===== config.mk =====
export PLATFORM = ihp-sg13g2
export DESIGN_NAME = axil_cfg_responder
export DESIGN_NICKNAME = d
export VERILOG_FILES = /design/src/rtl/axil_cfg_pkg.sv /design/src/rtl/axil_cfg_reg_bank.sv /design/src/rtl/axil_cfg_responder.sv
export SDC_FILE = /design/constraint.sdc
export NUM_CORES = 1
export LEC_CHECK = 0
export BUFFER_PORTS_ARGS = -buffer_cell sg13g2_buf_4
export CAP_MARGIN = 25
export CORE_ASPECT_RATIO = 1.4
export CORE_MARGIN = 22
export CORE_UTILIZATION = 55
export DETAILED_ROUTE_END_ITERATION = 10
export HOLD_SLACK_MARGIN = 0.12
export MAX_ROUTING_LAYER = Metal4
export PLACE_DENSITY_LB_ADDON = 0.15
export SLEW_MARGIN = 0
export SYNTH_ARGS = -nofsm -noshare
export SYNTH_HDL_FRONTEND = slang
export SYNTH_HIERARCHICAL = 1
export SYNTH_SLANG_ARGS = --single-unit

===== constraint.sdc =====
create_clock -name clk -period 3.7 [get_ports clk]
set_clock_uncertainty 0.05 [all_clocks]
set_input_delay 1.11 -clock clk [delete_from_list [all_inputs] [get_ports clk]]
set_output_delay 1.11 -clock clk [all_outputs]
set_load 0.01 [all_outputs]

===== src/rtl/axil_cfg_pkg.sv =====
// axil_cfg_pkg: shared register selects, AXI response codes and channel FSM states
package axil_cfg_pkg;

    localparam logic [1:0] RESP_OKAY   = 2'b00;
    localparam logic [1:0] RESP_SLVERR = 2'b10;

    localparam logic [3:0] OFS_ID         = 4'h0;
    localparam logic [3:0] OFS_CTRL       = 4'h4;
    localparam logic [3:0] OFS_IRQ_STATUS = 4'h8;
    localparam logic [3:0] OFS_IRQ_ENABLE = 4'hC;

    localparam logic [1:0] SEL_ID     = OFS_ID[3:2];
    localparam logic [1:0] SEL_CTRL   = OFS_CTRL[3:2];
    localparam logic [1:0] SEL_STATUS = OFS_IRQ_STATUS[3:2];
    localparam logic [1:0] SEL_ENABLE = OFS_IRQ_ENABLE[3:2];

    typedef enum logic [1:0] {WR_IDLE, WR_EXEC, WR_RESP} wr_state_t;
    typedef enum logic [1:0] {RD_IDLE, RD_EXEC, RD_WAIT, RD_RESP} rd_state_t;

endpackage


===== src/rtl/axil_cfg_reg_bank.sv =====
// axil_cfg_reg_bank: local ID/CTRL/IRQ_STATUS/IRQ_ENABLE registers with W1C status and registered interrupt
module axil_cfg_reg_bank
    import axil_cfg_pkg::*;
#(
    parameter int                    DATA_WIDTH = 32,
    parameter int                    IRQ_WIDTH  = 4,
    parameter logic [DATA_WIDTH-1:0] ID_VALUE   = 32'h4741_524E
) (
    input  logic                  clk,
    input  logic                  reset_n,
    input  logic                  wr_en,
    input  logic [1:0]            wr_sel,
    input  logic [DATA_WIDTH-1:0] wr_data,
    input  logic [1:0]            rd_sel,
    input  logic [IRQ_WIDTH-1:0]  irq_set,
    output logic [DATA_WIDTH-1:0] rd_data,
    output logic                  interrupt
);

    logic [DATA_WIDTH-1:0] ctrl;
    logic [IRQ_WIDTH-1:0]  status;
    logic [IRQ_WIDTH-1:0]  enable;
    logic [IRQ_WIDTH-1:0]  w1c;

    // clear mask from a write to IRQ_STATUS; OR-ing irq_set afterwards makes a new set win
    always_comb begin
        w1c = (wr_en && wr_sel == SEL_STATUS) ? wr_data[IRQ_WIDTH-1:0] : '0;
    end

    // register updates; interrupt lags status/enable by one cycle
    always_ff @(posedge clk or negedge reset_n) begin
        if (!reset_n) begin
            ctrl      <= '0;
            status    <= '0;
            enable    <= '0;
            interrupt <= 1'b0;
        end else begin
            if (wr_en && wr_sel == SEL_CTRL) ctrl <= wr_data;
            if (wr_en && wr_sel == SEL_ENABLE) enable <= wr_data[IRQ_WIDTH-1:0];
            status    <= (status & ~w1c) | irq_set;
            interrupt <= |(status & enable);
        end
    end

    // read mux over the four local words
    always_comb begin
        rd_data = rd_sel == SEL_ID     ? ID_VALUE :
                  rd_sel == SEL_CTRL   ? ctrl :
                  rd_sel == SEL_STATUS ? DATA_WIDTH'(status) :
                                         DATA_WIDTH'(enable);
    end

endmodule


===== src/rtl/axil_cfg_responder.sv =====
// axil_cfg_responder: AXI4-Lite slave with a local register bank and a single-outstanding forwarded cfg bus
module axil_cfg_responder
    import axil_cfg_pkg::*;
#(
    parameter int                    ADDR_WIDTH  = 32,
    parameter int                    DATA_WIDTH  = 32,
    parameter int                    IRQ_WIDTH   = 4,
    parameter int                    CFG_TIMEOUT = 255,
    parameter logic [DATA_WIDTH-1:0] ID_VALUE    = 32'h4741_524E
) (
    input  logic                  clk,
    input  logic                  reset_n,
    input  logic [ADDR_WIDTH-1:0] axi4_slave_awaddr,
    input  logic                  axi4_slave_awvalid,
    output logic                  axi4_slave_awready,
    input  logic [DATA_WIDTH-1:0] axi4_slave_wdata,
    input  logic                  axi4_slave_wvalid,
    output logic                  axi4_slave_wready,
    output logic [1:0]            axi4_slave_bresp,
    output logic                  axi4_slave_bvalid,
    input  logic                  axi4_slave_bready,
    input  logic [ADDR_WIDTH-1:0] axi4_slave_araddr,
    input  logic                  axi4_slave_arvalid,
    output logic                  axi4_slave_arready,
    output logic [DATA_WIDTH-1:0] axi4_slave_rdata,
    output logic [1:0]            axi4_slave_rresp,
    output logic                  axi4_slave_rvalid,
    input  logic                  axi4_slave_rready,
    output logic                  cfg_wr_en,
    output logic                  cfg_rd_en,
    output logic [ADDR_WIDTH-1:0] cfg_addr,
    output logic [DATA_WIDTH-1:0] cfg_wr_data,
    input  logic [DATA_WIDTH-1:0] cfg_rd_data,
    input  logic                  cfg_rd_data_valid,
    input  logic [IRQ_WIDTH-1:0]  irq_set,
    output logic                  interrupt
);

    localparam int TW = $clog2(CFG_TIMEOUT + 1);

    wr_state_t             wr_state, wr_next;
    rd_state_t             rd_state, rd_next;
    logic                  live;
    logic                  aw_got, w_got;
    logic [ADDR_WIDTH-1:0] aw_addr, ar_addr;
    logic [DATA_WIDTH-1:0] w_data, bank_rd_data;
    logic [TW-1:0]         tmo_cnt;
    logic                  aw_hs, w_hs, ar_hs;
    logic                  wr_local, rd_local, wr_go, rd_go, bank_wr_en, tmo_hit;

    axil_cfg_reg_bank #(
        .DATA_WIDTH(DATA_WIDTH),
        .IRQ_WIDTH (IRQ_WIDTH),
        .ID_VALUE  (ID_VALUE)
    ) u_bank (
        .clk      (clk),
        .reset_n  (reset_n),
        .wr_en    (bank_wr_en),
        .wr_sel   (aw_addr[3:2]),
        .wr_data  (w_data),
        .rd_sel   (ar_addr[3:2]),
        .irq_set  (irq_set),
        .rd_data  (bank_rd_data),
        .interrupt(interrupt)
    );

    // handshakes, cfg arbitration and request outputs; readies held low until the first edge after reset
    always_comb begin
        axi4_slave_awready = live && wr_state == WR_IDLE && !aw_got;
        axi4_slave_wready  = live && wr_state == WR_IDLE && !w_got;
        axi4_slave_arready = live && rd_state == RD_IDLE;
        axi4_slave_bvalid  = wr_state == WR_RESP;
        axi4_slave_rvalid  = rd_state == RD_RESP;
        aw_hs       = axi4_slave_awvalid && axi4_slave_awready;
        w_hs        = axi4_slave_wvalid && axi4_slave_wready;
        ar_hs       = axi4_slave_arvalid && axi4_slave_arready;
        wr_local    = aw_addr[ADDR_WIDTH-1:4] == '0;
        rd_local    = ar_addr[ADDR_WIDTH-1:4] == '0;
        wr_go       = wr_state == WR_EXEC && (wr_local || rd_state != RD_WAIT);
        rd_go       = rd_state == RD_EXEC && wr_state != WR_EXEC;
        cfg_wr_en   = wr_go && !wr_local;
        cfg_rd_en   = rd_go && !rd_local;
        cfg_addr    = cfg_wr_en ? aw_addr : cfg_rd_en ? ar_addr : '0;
        cfg_wr_data = cfg_wr_en ? w_data : '0;
        bank_wr_en  = wr_go && wr_local && aw_addr[3:2] != SEL_ID;
        tmo_hit     = tmo_cnt == TW'(CFG_TIMEOUT - 1);
    end

    // next-state logic for both channel FSMs
    always_comb begin
        wr_next = wr_state;
        rd_next = rd_state;
        if (wr_state == WR_IDLE && (aw_got || aw_hs) && (w_got || w_hs)) wr_next = WR_EXEC;
        if (wr_go) wr_next = WR_RESP;
        if (wr_state == WR_RESP && axi4_slave_bready) wr_next = WR_IDLE;
        if (ar_hs) rd_next = RD_EXEC;
        if (rd_go) rd_next = rd_local ? RD_RESP : RD_WAIT;
        if (rd_state == RD_WAIT && (cfg_rd_data_valid || tmo_hit)) rd_next = RD_RESP;
        if (rd_state == RD_RESP && axi4_slave_rready) rd_next = RD_IDLE;
    end

    // FSM state registers
    always_ff @(posedge clk or negedge reset_n) begin
        if (!reset_n) begin
            wr_state <= WR_IDLE;
            rd_state <= RD_IDLE;
            live     <= 1'b0;
        end else begin
            wr_state <= wr_next;
            rd_state <= rd_next;
            live     <= 1'b1;
        end
    end

    // channel capture, response registers and saturating read timeout
    always_ff @(posedge clk or negedge reset_n) begin
        if (!reset_n) begin
            aw_got           <= 1'b0;
            w_got            <= 1'b0;
            aw_addr          <= '0;
            ar_addr          <= '0;
            w_data           <= '0;
            tmo_cnt          <= '0;
            axi4_slave_bresp <= RESP_OKAY;
            axi4_slave_rresp <= RESP_OKAY;
            axi4_slave_rdata <= '0;
        end else begin
            if (aw_hs) begin
                aw_got  <= 1'b1;
                aw_addr <= axi4_slave_awaddr;
            end
            if (w_hs) begin
                w_got  <= 1'b1;
                w_data <= axi4_slave_wdata;
            end
            if (wr_go) begin
                aw_got           <= 1'b0;
                w_got            <= 1'b0;
                axi4_slave_bresp <= (wr_local && aw_addr[3:2] == SEL_ID) ? RESP_SLVERR : RESP_OKAY;
            end
            if (ar_hs) ar_addr <= axi4_slave_araddr;
            if (rd_go && rd_local) begin
                axi4_slave_rdata <= bank_rd_data;
                axi4_slave_rresp <= RESP_OKAY;
            end
            if (rd_state == RD_WAIT && cfg_rd_data_valid) begin
                axi4_slave_rdata <= cfg_rd_data;
                axi4_slave_rresp <= RESP_OKAY;
            end else if (rd_state == RD_WAIT && tmo_hit) begin
                axi4_slave_rdata <= '0;
                axi4_slave_rresp <= RESP_SLVERR;
            end
            tmo_cnt <= rd_state != RD_WAIT ? '0 :
                       tmo_cnt == TW'(CFG_TIMEOUT) ? tmo_cnt : tmo_cnt + TW'(1);
        end
    end

endmodule


===== ihp-sg13g2_excerpts/config.mk =====
# Excerpt of ihp-sg13g2/config.mk
# A value set with ?= is a default, which the design's own settings replace.
export DONT_USE_CELLS += \
sg13g2_lgcp_1 \
sg13g2_sighold \
sg13g2_slgcp_1 \
sg13g2_dfrbp_2
export MIN_ROUTING_LAYER    ?= Metal2
export MAX_ROUTING_LAYER    ?= Metal5

===== ihp-sg13g2_excerpts/tech.lef =====
# Excerpt of ihp-sg13g2/lef/sg13g2_tech.lef
LAYER Metal1
  TYPE ROUTING ;
  DIRECTION HORIZONTAL ;
  PITCH 0.42 ;
  WIDTH 0.16 ;
END Metal1
LAYER Metal2
  TYPE ROUTING ;
  DIRECTION VERTICAL ;
  PITCH 0.48 ;
  WIDTH 0.20 ;
END Metal2
LAYER Metal3
  TYPE ROUTING ;
  DIRECTION HORIZONTAL ;
  PITCH 0.42 ;
  WIDTH 0.20 ;
END Metal3
LAYER Metal4
  TYPE ROUTING ;
  DIRECTION VERTICAL ;
  PITCH 0.48 ;
  WIDTH 0.20 ;
END Metal4
LAYER Metal5
  TYPE ROUTING ;
  DIRECTION HORIZONTAL ;
  PITCH 0.42 ;
  WIDTH 0.20 ;
END Metal5
# Excerpt of ihp-sg13g2/lef/sg13g2_stdcell.lef
SITE CoreSite
  CLASS CORE ;
  SIZE 0.48 BY 3.78 ;
END CoreSite

===== ihp-sg13g2_excerpts/setRC.tcl =====
# Excerpt of ihp-sg13g2/setRC.tcl
# kohm/um and pF/um, for estimates until the routed wires are extracted.
set_layer_rc -layer Metal2 -resistance 2.53519E-03 -capacitance 1.69121E-04
set_layer_rc -layer Metal3 -resistance 1.54329E-03 -capacitance 1.82832E-04
set_layer_rc -layer Metal4 -resistance 6.31424E-04 -capacitance 1.66454E-04
set_layer_rc -layer Metal5 -resistance 6.84051E-04 -capacitance 8.57431E-05
set_wire_rc -signal -resistance 2.07259E-03 -capacitance 1.73072E-04
set_wire_rc -clock -resistance 2.48603E-03 -capacitance 1.44812E-04

===== ihp-sg13g2_excerpts/cells.lib =====
/* Excerpt of the cell library that the flow read, with its values unchanged. It holds, for a
   selection of cell families, the type with the most total area after synthesis (run 1). It also
   covers part of the worst setup path after synthesis (run 1). Some of that path's arcs have their
   delay table, with only the index points near the path's slews and loads. Further tables are
   examples, with their first few index points only. Everything else is left out. */
/* ihp-sg13g2/lib/sg13g2_stdcell_typ_1p20V_25C.lib */
library (sg13g2_stdcell_typ_1p20V_25C) {
  delay_model : table_lookup;
  capacitive_load_unit (1,pf);
  leakage_power_unit : "1pW";
  time_unit : "1ns";
  voltage_unit : "1V";
  input_threshold_pct_fall : 50;
  input_threshold_pct_rise : 50;
  nom_temperature : 25;
  nom_voltage : 1.2;
  output_threshold_pct_fall : 50;
  output_threshold_pct_rise : 50;
  slew_lower_threshold_pct_fall : 20;
  slew_lower_threshold_pct_rise : 20;
  slew_upper_threshold_pct_fall : 80;
  slew_upper_threshold_pct_rise : 80;
  operating_conditions (sg13g2_stdcell_typ_1p20V_25C) {
    process : 1;
    temperature : 25;
    voltage : 1.2;
  }
  power_lut_template (POWER_7x7ds1) {
    variable_1 : input_transition_time;
    variable_2 : total_output_net_capacitance;
  }
  lu_table_template (TIMING_DELAY_7x7ds1) {
    variable_1 : input_net_transition;
    variable_2 : total_output_net_capacitance;
  }
  power_lut_template (passive_POWER_7x1ds1) {
    variable_1 : input_transition_time;
  }
  cell (sg13g2_and2_1) {
    area : 9.072;
    cell_leakage_power : 137.61;
    pin (X) {
      direction : "output";
      function : "(A*B)";
      max_capacitance : 0.3;
    }
    pin (A) {
      direction : "input";
      capacitance : 0.00254256;
    }
    pin (B) {
      direction : "input";
      capacitance : 0.00253612;
    }
  }
  cell (sg13g2_buf_8) {
    area : 23.5872;
    pin (X) {
      direction : "output";
      function : "A";
      max_capacitance : 2.4;
      timing () {
        related_pin : "A";
        timing_sense : positive_unate;
        timing_type : combinational;
        cell_rise (TIMING_DELAY_7x7ds1) {
          index_1 ("0.0186, 0.0966, 0.174");
          index_2 ("0.001, 0.1872, 0.312");
          values ( \
            "0.0558704, 0.128711, 0.172578", \
            "0.0936785, 0.167695, 0.211413", \
            "0.118276, 0.194256, 0.23788" \
          );
        }
      }
    }
    pin (A) {
      direction : "input";
      capacitance : 0.00856578;
    }
  }
  cell (sg13g2_dfrbpq_1) {
    area : 48.9888;
    cell_leakage_power : 510.516;
    pin (Q) {
      direction : "output";
      function : "IQ";
      max_capacitance : 0.3;
      timing () {
        related_pin : "CLK";
        timing_sense : non_unate;
        timing_type : rising_edge;
        cell_fall (TIMING_DELAY_7x7ds1) {
          index_1 ("0.0186, 0.0966");
          index_2 ("0.001, 0.0234");
          values ( \
            "0.154285, 0.209118", \
            "0.191894, 0.246853" \
          );
        }
      }
    }
    pin (CLK) {
      direction : "input";
      capacitance : 0.00276968;
      internal_power () {
        rise_power (passive_POWER_7x1ds1) {
          index_1 ("0.0186, 0.0966");
          values ( \
            "0.0110468, 0.0106605" \
          );
        }
      }
    }
    pin (D) {
      direction : "input";
      capacitance : 0.00141962;
    }
    pin (RESET_B) {
      direction : "input";
      capacitance : 0.00508666;
    }
    ff (IQ,IQN) {
      clear : "RESET_B'";
      clocked_on : "CLK";
      next_state : "D";
    }
  }
  cell (sg13g2_mux2_1) {
    area : 18.144;
    cell_leakage_power : 246.339;
    pin (X) {
      direction : "output";
      function : "(!S*A0)+(S*A1)";
      max_capacitance : 0.3;
      internal_power () {
        related_pin : "S";
        rise_power (POWER_7x7ds1) {
          index_1 ("0.0186, 0.0966");
          index_2 ("0.001, 0.0234");
          values ( \
            "0.00907677, 0.00945737", \
            "0.00898543, 0.00934673" \
          );
        }
      }
    }
    pin (A0) {
      direction : "input";
      capacitance : 0.00278055;
    }
    pin (A1) {
      direction : "input";
      capacitance : 0.00288461;
    }
    pin (S) {
      direction : "input";
      capacitance : 0.00505031;
    }
  }
  cell (sg13g2_nand2_1) {
    area : 7.2576;
    cell_leakage_power : 81.2456;
    pin (Y) {
      direction : "output";
      function : "!(A*B)";
      max_capacitance : 0.3;
    }
    pin (A) {
      direction : "input";
      capacitance : 0.00288593;
    }
    pin (B) {
      direction : "input";
      capacitance : 0.00297812;
    }
  }
  cell (sg13g2_nand4_1) {
    area : 10.8864;
    pin (Y) {
      direction : "output";
      function : "!(A*B*C*D)";
      max_capacitance : 0.3;
      timing () {
        related_pin : "D";
        timing_sense : negative_unate;
        timing_type : combinational;
        cell_fall (TIMING_DELAY_7x7ds1) {
          index_1 ("0.0186, 0.0966");
          index_2 ("0.001, 0.0234");
          values ( \
            "0.0829563, 0.26089", \
            "0.108794, 0.289985" \
          );
        }
      }
    }
    pin (A) {
      direction : "input";
      capacitance : 0.00287103;
    }
    pin (B) {
      direction : "input";
      capacitance : 0.00301034;
    }
    pin (C) {
      direction : "input";
      capacitance : 0.00302907;
    }
    pin (D) {
      direction : "input";
      capacitance : 0.00299934;
    }
  }
  cell (sg13g2_nor4_2) {
    area : 21.7728;
    pin (Y) {
      direction : "output";
      function : "!(A+B+C+D)";
      max_capacitance : 0.6;
      timing () {
        related_pin : "A";
        timing_sense : negative_unate;
        timing_type : combinational;
        cell_rise (TIMING_DELAY_7x7ds1) {
          index_1 ("0.0186, 0.0966");
          index_2 ("0.001, 0.0468, 0.078");
          values ( \
            "0.111204, 0.386114, 0.570494", \
            "0.13666, 0.41212, 0.597162" \
          );
        }
      }
    }
    pin (A) {
      direction : "input";
      capacitance : 0.00575888;
    }
    pin (B) {
      direction : "input";
      capacitance : 0.00571716;
    }
    pin (C) {
      direction : "input";
      capacitance : 0.00567206;
    }
    pin (D) {
      direction : "input";
      capacitance : 0.00553397;
    }
  }
  cell (sg13g2_o21ai_1) {
    area : 9.072;
    cell_leakage_power : 126.64;
    pin (Y) {
      direction : "output";
      function : "!((A1+A2)*B1)";
      max_capacitance : 0.3;
      timing () {
        related_pin : "A2";
        timing_sense : negative_unate;
        timing_type : combinational;
        cell_fall (TIMING_DELAY_7x7ds1) {
          index_1 ("0.0186, 0.0966, 0.174");
          index_2 ("0.001, 0.0234, 0.039");
          values ( \
            "0.0393224, 0.133673, 0.19786", \
            "0.0625656, 0.168741, 0.233757", \
            "0.0752713, 0.197652, 0.26575" \
          );
        }
      }
    }
    pin (A1) {
      direction : "input";
      capacitance : 0.00337155;
    }
    pin (A2) {
      direction : "input";
      capacitance : 0.0033406;
    }
    pin (B1) {
      direction : "input";
      capacitance : 0.00320963;
    }
  }
  cell (sg13g2_or2_2) {
    area : 10.8864;
    pin (X) {
      direction : "output";
      function : "(A+B)";
      max_capacitance : 0.6;
      timing () {
        related_pin : "B";
        timing_sense : positive_unate;
        timing_type : combinational;
        cell_rise (TIMING_DELAY_7x7ds1) {
          index_1 ("0.0966, 0.174");
          index_2 ("0.001, 0.0468, 0.078");
          values ( \
            "0.102294, 0.174421, 0.217997", \
            "0.128469, 0.202712, 0.246251" \
          );
        }
      }
    }
    pin (A) {
      direction : "input";
      capacitance : 0.00245609;
    }
    pin (B) {
      direction : "input";
      capacitance : 0.00228363;
    }
  }
}

# == After elaboration in Yosys (flattened, before gate mapping) ==
# Cells that the tools add are included.
# W data, S select, Z words.
# classes
add_sub_neg,1
mul,0
div_mod_pow,0
order_cmp,0
n_eq_ne,15
shifts,0
n_mux,28
bitwise,4
reduce_logical,46
# ops
operator,count
$mux W32,8
$logic_not A28 Y1,2
$logic_and A1 B1 Y1,25
$mux W2,11
$eq A8 B8 Y1 const B,2
$mux W8,2
$eq A2 B2 Y1 const B,6
$add A8 B1 Y8 const B,1
$and A4 B4 Y4,2
$eq A2 B1 Y1 const B,4
$logic_not A2 Y1,4
$mux W4,2
$reduce_bool A2 Y1,3
$reduce_bool A3 Y1,2
$mux W1,5
$logic_not A1 Y1,4
$logic_or A1 B1 Y1,4
$ne A2 B2 Y1 const B,2
$not A4 Y4,1
$or A4 B4 Y4,1
$reduce_bool A4 Y1,1
$reduce_or A4 Y1,1
$ne A2 B1 Y1 const B,1
# word_totals
register_bits,188
latchBits,0
ramBits,0
mem_bits_ro,0
in_bits,140
output_inout_bits,108
word_cells,110
n_memories,0

# == Depth between registers and ports, before layout ==
# Gate-level depths: netlist (run 1).
# logic_depth
word_depth,10
ltp_mapped,9
ltp_nobuf,6

# == By module ==
# The synthesis (run 1) kept the hierarchy.
# by_module_without_submodules
mod,instances,cells_each,area_per_inst_um2,seq_area_each_um2
axil_cfg_responder,1,676,12646.4,7103.4
axil_cfg_reg_bank,1,163,3418.1,2008.5

# == Worst setup path after synthesis (run 1) ==
# Ideal clock, no wire load.
# synth_path
kind,register -> output
from,register ar_addr[18]
to,output port cfg_addr[10]
arrival_time_ns,1.000
required_ns,2.540
path_slack_ns,1.540
stages_incl_launch_ff,8
n_path_buf,2
path_cell_list,dfrbpq_1 > nor4_2 > nand4_1 > nor4_2 > or2_2 > buf_8 > buf_8 > o21ai_1
# synth_between
elab_chain_len,5
# synth_lines
item,line_no,source
"start, declared",axil_cfg_responder.sv:45,"logic [ADDR_WIDTH-1:0] aw_addr, ar_addr;"
"start signal, assigned",axil_cfg_responder.sv:141,if (ar_hs) ar_addr <= axi4_slave_araddr;
$logic_not A28 Y1,axil_cfg_responder.sv:78,rd_local = ar_addr[ADDR_WIDTH-1:4] == '0;
$logic_not A1 Y1,axil_cfg_responder.sv:82,cfg_rd_en = rd_go && !rd_local;
$logic_and A1 B1 Y1,axil_cfg_responder.sv:82,
$mux W32 (2 in a row),axil_cfg_responder.sv:83,cfg_addr = cfg_wr_en ? aw_addr : cfg_rd_en ? ar_addr : '0;
"end, declared",axil_cfg_responder.sv:31,"output logic [ADDR_WIDTH-1:0] cfg_addr,"
# Every way passes these cells.

# == Worst setup path after layout (run 1) ==
# layout_path
from,register ar_addr[7]
to,output port cfg_addr[31]
# Same word-level chain as after synthesis.

# == Use of the excerpt's cells after synthesis (run 1) ==
# synth_cell_usage
cell_type,count,total_area_um2
dfrbpq_1,186,9111.9
mux2_1,125,2268.0
nand2_1,140,1016.1
o21ai_1,107,970.7
and2_1,55,499.0
buf_8,12,283.0
nor4_2,5,108.9
nand4_1,3,32.7
or2_2,1,10.9
types not in the excerpt (27),205,1763.4
total,839,16064.5

# == Cell delays on the worst setup path before layout (run 1) ==
# Ideal clock, no wire load.
# synth_path_start
kind,register -> output
launch_clk_at_ns,0.0000
# synth_path_arcs
cell_type,arc,edges,input_slew_ns,fanout,output_load_pF,arc_delay_ns,out_arrival_ns
dfrbpq_1,CLK to Q,rise to fall,0.0000,2,0.0086,0.1640,0.1640
nor4_2,A to Y,fall to rise,0.0364,1,0.0031,0.1298,0.2938
nand4_1,D to Y,rise to fall,0.0905,1,0.0057,0.1450,0.4388
nor4_2,B to Y,fall to rise,0.1086,3,0.0104,0.1910,0.6298
or2_2,B to X,rise to rise,0.1544,1,0.0087,0.1343,0.7640
buf_8,A to X,rise to rise,0.0373,6,0.0361,0.0787,0.8427
buf_8,A to X,rise to rise,0.0321,10,0.0353,0.0759,0.9186
o21ai_1,A2 to Y,rise to fall,0.0315,1,0.0100,0.0819,1.0004
# synth_capture
arrival_time_ns,1.0004
required_ns,2.5400
path_slack_ns,1.5396

==> reports/qor.yml, run 1 <==
outcome:
  outcome: "finished with violations"
  violations: "max-fanout violations"
synth:
  synth_top_area_cell: "dfrbpq_1"
  postSynthAreaPerCell_sq_um: 19.15
  synth-seq-cells: 186
  synth_compound_area_frac: 0.08187
  seq_area_frac_synth: 0.5672
  synth_top_area_frac: 0.5672
  ys_top_cells_by_count: "dfrbpq_1 (186), nand2_1 (140), mux2_1 (125), o21ai_1 (107), inv_1 (58)"
  ys_top_cells_by_area: "dfrbpq_1 (57%), mux2_1 (14%), nand2_1 (6.3%), o21ai_1 (6.0%), and2_1 (3.1%)"
  syn_inst: 839
  ys_types: 36
  muxShareOfSynthArea: 0.1462
  syn-cell-area_sq_um: 16060
  synth_comb_area_leader: "multiplexers"
  synthSimpleGateAreaFrac: 0.1412
  ys.flop_type: "dfrbpq_1"
  yosysWarnings: 4
  synth_xor_area_frac: 0.002711
  synth_most_common_cell: "dfrbpq_1"
pwr:
  irDropWorstVdd_uv: 7569
  p_leak_uw: 0.6566
  intPower_uw: 6071
  p_per_area_nw_per_um2: 375.3
  p_switching_uw: 1886
  clkPwrFrac: 0.240
  pwr-share-comb: 0.247
  p_sw_frac: 0.2370
  power_frac_seq: 0.513
floorplan:
  die_h_um: 246.2
  fp.dieW_um: 188.4
  core_area_sq_um: 28850
  num_rows: 53
  start_util: 0.5569
  dieArea_sq_um: 46400
  io_pins: 248
  taps: 0
cells_and_area:
  final_area_sq_um: 21200
  drive_gt1_frac: 0.2646
  area_growth_pct: 31.97
  n_antenna_cell: 0
  nets: 1315
global_routing:
  grt_max_degree: 17
  antenna_found_initial: 0
  grt_pass1_wl_um: 54790
  track_usage: 0.1459
  overflow: 0
  grt_pass1_vias: 7397
detailed_routing:
  routed-wl-metal4_um: 533
  wl_um: 36510
  drt-initial-drc-count: 259
  routed-via-count: 6831
  post_drt_wl_per_cell_um: 30.97
  drcViolationCount: 0
  dr_wl_metal3_um: 16910
  highest_layer: "Metal4"
  via_per_inst: 5.794
  drtPass1Iterations: 4
  ant_nets: 0
  wl_metal2_um: 19070
setup_path:
  cp.buffers_inverters: 2
  ff2ff_path_depth: 9
  path_delay_family: "simple AND/OR/NAND/NOR gates"
  crit_type: "register to output pin"
  critPathCaptureType: "output pin"
  arrival_ns: 2.04
  cp.depth: 7
  required_ns: 2.54
  worstPathMaxFanout: 8
  path_cells: "nor4_2 > nand4_1 > nor4_2 > or2_2 > buf_1 > o21ai_1 > buf_4"
  crit_top_cell: "nor4_2"
  max_stage_delay_ns: 0.29
  cp_slowest_cell: "nand4_1"
  worst_setup_path_start_kind: "register"
clock_tree:
  ctsResizeCount: 0
  cts_buffers: 49
  clkLatencyLatePin_ns: 0.37
  cts_tree: "done"
  clkTransAtPathRegs_ns: 0.03
  hold_buffers: 0
  clk_path_buf_depth: 3
  clock-root-buffer: "buf_8"
  htreeDepth: 5
  postCtsSetupRepairBufs: 0
  cts.sinks: 186
timing:
  worst_slack_ns: 0.4995
  hold_violations: 0
  setup_viol: 0
  min_period_ns: 3.200
  drv_slew: 0
  rsz0062_at_grt: "false"
  maxSlewHeadroom: 0.8487
  fmax_ghz: 0.3125
  tightestPinTransition_ns: 0.3794
  fin_setup_tns_ns: 0
  drv_fanout: 1
  fin_crit_sh: 0.8650
placement:
  globalplace.congestion: 0.7473
  dp_hpwl_um: 29590
  place_area_sq_um: 19660
  dp_slack_ns: 0.9470
  io_buffers: 245
min_path:
  hold_class: "register to register"
  min_path_cells: 2
flow_run:
  maxCapViolCount: 0
-- per-layer routing --
metal | global-route usage | vias to the layer above
Metal2 | 0.2599 | 3111
Metal1 | - | 3638
Metal3 | 0.1702 | 82
Metal5 | - | -
Metal4 | 0.0004793 | 0
-- placed cells by master, fill, tap and decap left out --
| cell type | n |
|---|---|
| nand2b_1 | 6 |
| nand2_1 | 140 |
| nor4_1 | 9 |
| nor2_1 | 9 |
| a22oi_1 | 6 |
| or2_1 | 1 |
| a21oi_1 | 28 |
| xnor2_1 | 3 |
| nor3_2 | 1 |
| nand3b_1 | 3 |
| and2_1 | 55 |
| nor4_2 | 5 |
| nor2b_2 | 1 |
| and3_1 | 3 |
| nand2_2 | 2 |
| nand4_1 | 3 |
| a21o_1 | 2 |
| buf_16 | 16 |
| buf_2 | 1 |
| mux2_1 | 125 |
| tiehi | 1 |
| buf_1 | 93 |
| nand3_1 | 3 |
| or2_2 | 1 |
| inv_1 | 64 |
| buf_4 | 245 |
| buf_8 | 33 |
| nor2_2 | 2 |
| tielo | 2 |
| dfrbpq_1 | 186 |
| nand2b_2 | 1 |
| nor2b_1 | 9 |
| mux2_2 | 4 |
| o21ai_1 | 107 |
| and4_1 | 3 |
| or3_1 | 1 |
| nor3_1 | 5 |
-- power by group through the flow --
stage / Clock [uW] / Sequential, uW / Combinational (uW)
2_1_floorplan: 0 / 3980 / 1120
3_3_place_gp: 0 / 4090 / 1950
3_5_place_dp: 0 / 4110 / 1970
4_1_cts: 1920 / 4090 / 1980
5_1_grt: 2000 / 4160 / 2150
6_report: 1910 / 4080 / 1970
-- worst paths after layout --
check                                       end  startpoint  slack [ns]
worst max-delay path               cfg_addr[31]  ar_addr[7]        0.50
worst min register to register       tmo_cnt[7]  tmo_cnt[7]        0.24
min in group asynchronous            aw_addr[0]     reset_n        0.92
worst min-delay path                 tmo_cnt[7]  tmo_cnt[7]        0.24
max in group asynchronous           ar_addr[16]     reset_n        1.92
worst max register to register  u_bank/ctrl[12]  aw_addr[6]        1.50
-- registers in the layout (all words and copies together), names as in the netlist --
signal	cells
u_bank/interrupt	1
u_bank/ctrl	32
aw_got	1
w_got	1
tmo_cnt	8
aw_addr	32
u_bank/enable	4
rd_state	2
w_data	32
u_bank/status	4
ar_addr	32
axi4_slave_rdata	32
wr_state	2
live	1
axi4_slave_rresp	1
axi4_slave_bresp	1
-- tightest hold or removal path, cell delays in order (launching register included) --
cell      delay, ns
dfrbpq_1       0.18
a21oi_1        0.05
nor2_1         0.03
-- cells by family (layout without fill, tap and decap cells) --
logic type / count (synthesis) / in the layout
simple gates: 263 / 263
flops: 186 / 186
compound gates: 143 / 143
mux: 129 / 129
buf+inv: 113 / 452
xor+xnor: 3 / 3
other cells: 2 / 3
-- stage by stage --
stage               hold slack (ns)  utilization  cells  total power [uW]
global route                 0.2698       0.7349   1179              8304
floorplan                    0.2182            -    840              5108
finish                       0.2414       0.7349   1179              7958
global placement             0.2286       0.6816   1124              6045
CTS                          0.2433       0.7349   1179              7995
detailed placement           0.2357       0.6816   1124              6080
-- cell type report --
class	count	area [sq um]
clock buffers	49	1504
clock inverters	6	32.66
fillers	1252	7648
inverters	58	315.7
multi-input cells	538	5975
flip-flops and latches	186	9112
tie cells	3	21.77
repair buffers	339	4240
Power figures use the tool's default switching activity.
==> inputs of run 2 (changes only) <==
--- a/config.mk
+++ b/config.mk
@@ -14,6 +14,7 @@
 export HOLD_SLACK_MARGIN = 0.12
 export MAX_ROUTING_LAYER = Metal4
 export PLACE_DENSITY_LB_ADDON = 0.15
+export RECOVER_POWER = 50
 export SLEW_MARGIN = 0
 export SYNTH_ARGS = -nofsm -noshare
 export SYNTH_HDL_FRONTEND = slang
==> run 2 against run 1 <==
The run still ends with max-fanout violations unresolved. Die area unchanged. Final cell count did not move. Critical path depth stayed put. Count of clock-buffer cells in the layout did not move. Sequential power is essentially flat. Wire length is essentially flat. Largest power group unchanged.
==> reports/qor.yml, run 2 (synthesis results as in run 1) <==
clock_tree:
  cts_tree: "done"
  postCtsSetupRepairBufs: 0
  htreeDepth: 5
  clock-root-buffer: "buf_8"
  clkLatencyLatePin_ns: 0.37
  cts.sinks: 186
  ctsResizeCount: 0
  clkTransAtPathRegs_ns: 0.03
  hold_buffers: 0
  cts_buffers: 49
  clk_path_buf_depth: 3
placement:
  dpl.cell_count: 1124
  io_buffers: 245
  globalplace.congestion: 0.7473
  dp_hpwl_um: 29590
global_routing:
  grt_max_degree: 17
  antenna_found_initial: 0
  track_usage: 0.1459
  grt_pass1_vias: 7397
  overflow: 0
  grt_pass1_wl_um: 54790
floorplan:
  core_area_sq_um: 28850
  fp.dieW_um: 188.4
  io_pins: 248
  die_h_um: 246.2
  dieArea_sq_um: 46400
  taps: 0
  start_util: 0.5569
  num_rows: 53
cells_and_area:
  nFillCells: 1256
  nets: 1315
  final_common_cell: "buf_4"
  multi_input_area_sq_um: 5964
  layout_common_cells: "buf_4 (239), dfrbpq_1 (186), nand2_1 (141)"
  area_growth_pct: 31.82
  stdcell_count: 1179
  drive_gt1_frac: 0.2570
  regArea_sq_um: 9112
  n_antenna_cell: 0
  final_util: 0.7340
timing:
  rsz0062_at_grt: "false"
  fin_crit_sh: 0.8389
  tightestPinTransition_ns: 0.4797
  drv_slew: 0
  maxSlewHeadroom: 0.8087
  fmax_ghz: 0.3222
  min_period_ns: 3.104
  drv_fanout: 1
  hold_violations: 0
  fin_setup_tns_ns: 0
  setup_viol: 0
min_path:
  hold_class: "register to register"
  min_path_cells: 2
  hold_start: "tmo_cnt[7]"
  min_to: "tmo_cnt[7]"
detailed_routing:
  dr_wl_metal3_um: 16970
  wl_um: 36480
  drcViolationCount: 0
  drtPass1Iterations: 4
  post_drt_wl_per_cell_um: 30.94
  via_per_inst: 5.836
  wl_metal2_um: 18890
  ant_nets: 0
  routed-wl-metal4_um: 612
  drt-initial-drc-count: 272
  routed-via-count: 6881
setup_path:
  r2r-end: "u_bank/ctrl[12]"
  arrival_ns: 1.94
  worstPathMaxFanout: 8
  worst_setup_path_start_kind: "register"
  required_ns: 2.54
  r2r_slack_ns: 1.30
  crit_type: "register to output pin"
  ff2ff_path_depth: 9
  critPathCaptureType: "output pin"
  r2r_start: "aw_addr[6]"
pwr:
  irDropWorstVdd_uv: 7573
  p_per_area_nw_per_um2: 375.6
  p_leak_uw: 0.6565
flow_run:
  maxCapViolCount: 0
outcome:
  violations: "max-fanout violations"
  outcome: "finished with violations"
==> run 2: area by class of cell <==
cell class	count	area share
clock buffer	49	0.07103
clock inverter	6	0.001542
inverter	58	0.01491
multi-input combinational	538	0.2816
sequential	186	0.4303
tie	3	0.001028
timing repair buffer	339	0.1996
==> run 2: how the worst max path moves through the flow <==
stage	slack [ns]	startpoint	endpoint
after floorplan	1.54	ar_addr[18]	cfg_addr[10]
after global routing	0.44	aw_addr[6]	cfg_addr[22]
after detailed placement	0.95	ar_addr[7]	cfg_addr[31]
after CTS	0.55	ar_addr[7]	cfg_addr[31]
after global placement	0.94	ar_addr[7]	cfg_addr[31]
final	0.60	ar_addr[7]	cfg_addr[31]
==> run 2: per-layer routing <==
metal / GRT usage / vias up / share of wire
Metal1: - / 3639 / -
Metal2: 0.2599 / 3146 / 0.52
Metal3: 0.1702 / 96 / 0.47
Metal4: 0.0004793 / 0 / 0.017
Metal5: - / - / 0
==> run 2: report_power, final <==
group          total (uW)  switching, uW  internal (uW)
combinational        1960            893           1070
clock                1910            621           1290
sequential           4080            369           3710
==> run 2: per-stage QoR <==
step	hold slack (ns)	worst slack, ns	total power (uW)	area (sq um)
final	0.2419	0.5962	7953	21180
after global routing	0.2698	0.4393	8302	21180
after CTS	0.2433	0.5491	7995	21200
after detailed placement	0.2357	0.9470	6080	19660
after global placement	0.2286	0.9374	6045	19660
after floorplan	0.2182	1.540	5108	16070
==> run 2: critical path, cell delays in order, from the launching register on <==
cell      delay [ns]
dfrbpq_1        0.18
nor4_2          0.20
nand4_1         0.24
nor4_2          0.26
or2_2           0.22
buf_1           0.24
o21ai_1         0.12
buf_4           0.10
==> inputs of run 3 (changes only) <==
--- a/config.mk
+++ b/config.mk
@@ -9,7 +9,7 @@
 export CAP_MARGIN = 25
 export CORE_ASPECT_RATIO = 1.4
 export CORE_MARGIN = 22
-export CORE_UTILIZATION = 55
+export CORE_UTILIZATION = 54
 export DETAILED_ROUTE_END_ITERATION = 10
 export HOLD_SLACK_MARGIN = 0.12
 export MAX_ROUTING_LAYER = Metal4
==> constraint.sdc (replaced) <==
create_clock -name clk -period 3.26 [get_ports clk]
set_clock_uncertainty 0.05 [all_clocks]
set_input_delay 0.978 -clock clk [delete_from_list [all_inputs] [get_ports clk]]
set_output_delay 0.978 -clock clk [all_outputs]
set_load 0.01 [all_outputs]
==> run 3 against run 2 <==
The run still ends with max-fanout violations unresolved. Setup slack worse by 0.27 ns. Sequential power grew 13%. Combinational power rose by 15%. Critical path depth is 1 higher. Wire length is 0.91% lower. Global-route usage fell by 0.35 points. Via count increased by 0.31%. Flip-flop and latch count unchanged. Largest cell class unchanged. Largest power group unchanged.
==> reports/qor.yml, run 3 (synthesis results as in run 1) <==
timing:
  maxSlewHeadroom: 0.7872
  drv_slew: 0
  worst_slack_ns: 0.3216
  fin_crit_sh: 0.9013
  setup_viol: 0
  drv_fanout: 1
  rsz0062_at_grt: "false"
  hold_violations: 0
  min_period_ns: 2.938
  fin_setup_tns_ns: 0
  fmax_ghz: 0.3403
  tightestPinTransition_ns: 0.5336
placement:
  dp_slack_ns: 0.7001
  dp_hpwl_um: 29430
  io_buffers: 245
  place_area_sq_um: 19740
  globalplace.congestion: 0.7571
flow_run:
  maxCapViolCount: 0
clock_tree:
  clock-root-buffer: "buf_8"
  clkLatencyLatePin_ns: 0.38
  ctsResizeCount: 0
  hold_buffers: 0
  clkTransAtPathRegs_ns: 0.03
  cts.sinks: 186
  cts_buffers: 49
  postCtsSetupRepairBufs: 0
  cts_tree: "done"
  clk_path_buf_depth: 3
  htreeDepth: 5
setup_path:
  r2r_slack_ns: 1.16
  r2r-end: "u_bank/ctrl[9]"
  r2r_start: "aw_addr[19]"
  worst_setup_path_start_kind: "register"
  required_ns: 2.23
  crit_type: "register to output pin"
  arrival_ns: 1.91
  critPathCaptureType: "output pin"
  ff2ff_path_depth: 8
  worstPathMaxFanout: 8
detailed_routing:
  drtPass1Iterations: 4
  post_drt_wl_per_cell_um: 30.43
  via_per_inst: 5.810
  wl_um: 36150
  ant_nets: 0
  routed-via-count: 6902
  drt-initial-drc-count: 394
  drcViolationCount: 0
global_routing:
  use_metal3: 0.1616
  grt_busiest_layer: "Metal2"
  track_usage: 0.1424
  antenna_found_initial: 0
  metal2_usage: 0.2583
  grt_max_degree: 17
  overflow: 0
  grt_pass1_vias: 7331
  grt_util_metal4: 0.001805
  grt_pass1_wl_um: 54090
min_path:
  hold_start: "tmo_cnt[7]"
  hold_class: "register to register"
  min_path_cells: 2
  min_to: "tmo_cnt[7]"
cells_and_area:
  area_growth_pct: 32.27
  nFillCells: 1256
  n_antenna_cell: 0
  final_area_sq_um: 21250
  final_common_cell: "buf_4"
  drive_gt1_frac: 0.2559
  final_util: 0.7292
  nets: 1324
  layout_common_cells: "buf_4 (241), dfrbpq_1 (186), nand2_1 (141)"
floorplan:
  dieArea_sq_um: 47080
  fp.dieW_um: 189.8
  taps: 0
  io_pins: 248
  num_rows: 53
  start_util: 0.5513
  die_h_um: 248.1
  core_area_sq_um: 29140
pwr:
  clkPwrFrac: 0.241
  p_switching_uw: 2137
  p_sw_frac: 0.2365
  p_per_area_nw_per_um2: 425.4
  p_leak_uw: 0.6752
  intPower_uw: 6901
  pwr-share-comb: 0.250
  power_frac_seq: 0.510
  irDropWorstVdd_uv: 11690
outcome:
  violations: "max-fanout violations"
  outcome: "finished with violations"
run 3: changes by cell type in the layout (fill, tap and decap cells not counted):
cell,before,now
buf_4,239,241
nor3_2,1,0
nor3_1,5,6
buf_1,95,102
run 3: worst max-delay path by stage:
| stage | slack (ns) | from | end |
|---|---|---|---|
| after global placement | 0.76 | aw_addr[31] | cfg_wr_data[19] |
| after global routing | 0.15 | aw_addr[25] | cfg_wr_data[4] |
| after CTS | 0.30 | ar_addr[30] | cfg_addr[4] |
| after detailed placement | 0.70 | aw_addr[31] | cfg_wr_data[16] |
| after floorplan | 1.23 | ar_addr[18] | cfg_addr[10] |
| final | 0.32 | ar_addr[30] | cfg_addr[4] |
run 3: worst max-delay path: stages, from the launching register on:
cell and delay [ns]:
dfrbpq_1 0.18, nor4_1 0.29, nand2_1 0.13, nor4_2 0.18, or2_2 0.16, buf_1 0.18, buf_1 0.21, o21ai_1 0.10
buf_4 0.09
run 3: final cells by class:
cell class                      instances  area (sq um)  area share
Multi-Input combinational cell        538          5957      0.2803
Tie cell                                3         21.77    0.001025
Inverter                               58         315.7     0.01486
Timing Repair Buffer                  348          4306      0.2026
Clock inverter                          6         32.66    0.001537
Sequential cell                       186          9112      0.4288
Clock buffer                           49          1504     0.07079
run 3: per-layer routing:
layer,vias to the layer above,routed length (um)
Metal1,3642,-
Metal2,3167,19360
Metal3,93,16350
Metal4,0,441
Metal5,-,0
run 3: power by group through the flow:
stage,clock [uW],combinational (uW),sequential (uW)
after CTS,2180,2270,4620
after global placement,0,2230,4630
final,2170,2260,4610
after floorplan,0,1280,4520
after global routing,2290,2460,4680
after detailed placement,0,2260,4640
run 3: per-stage QoR:
step | hold WS, ns | power, uW | instances
global route | 0.2581 | 9431 | 1188
floorplan | 0.2182 | 5798 | 840
finish | 0.2430 | 9039 | 1188
detailed placement | 0.2359 | 6907 | 1133
global placement | 0.2301 | 6863 | 1133
CTS | 0.2429 | 9078 | 1188
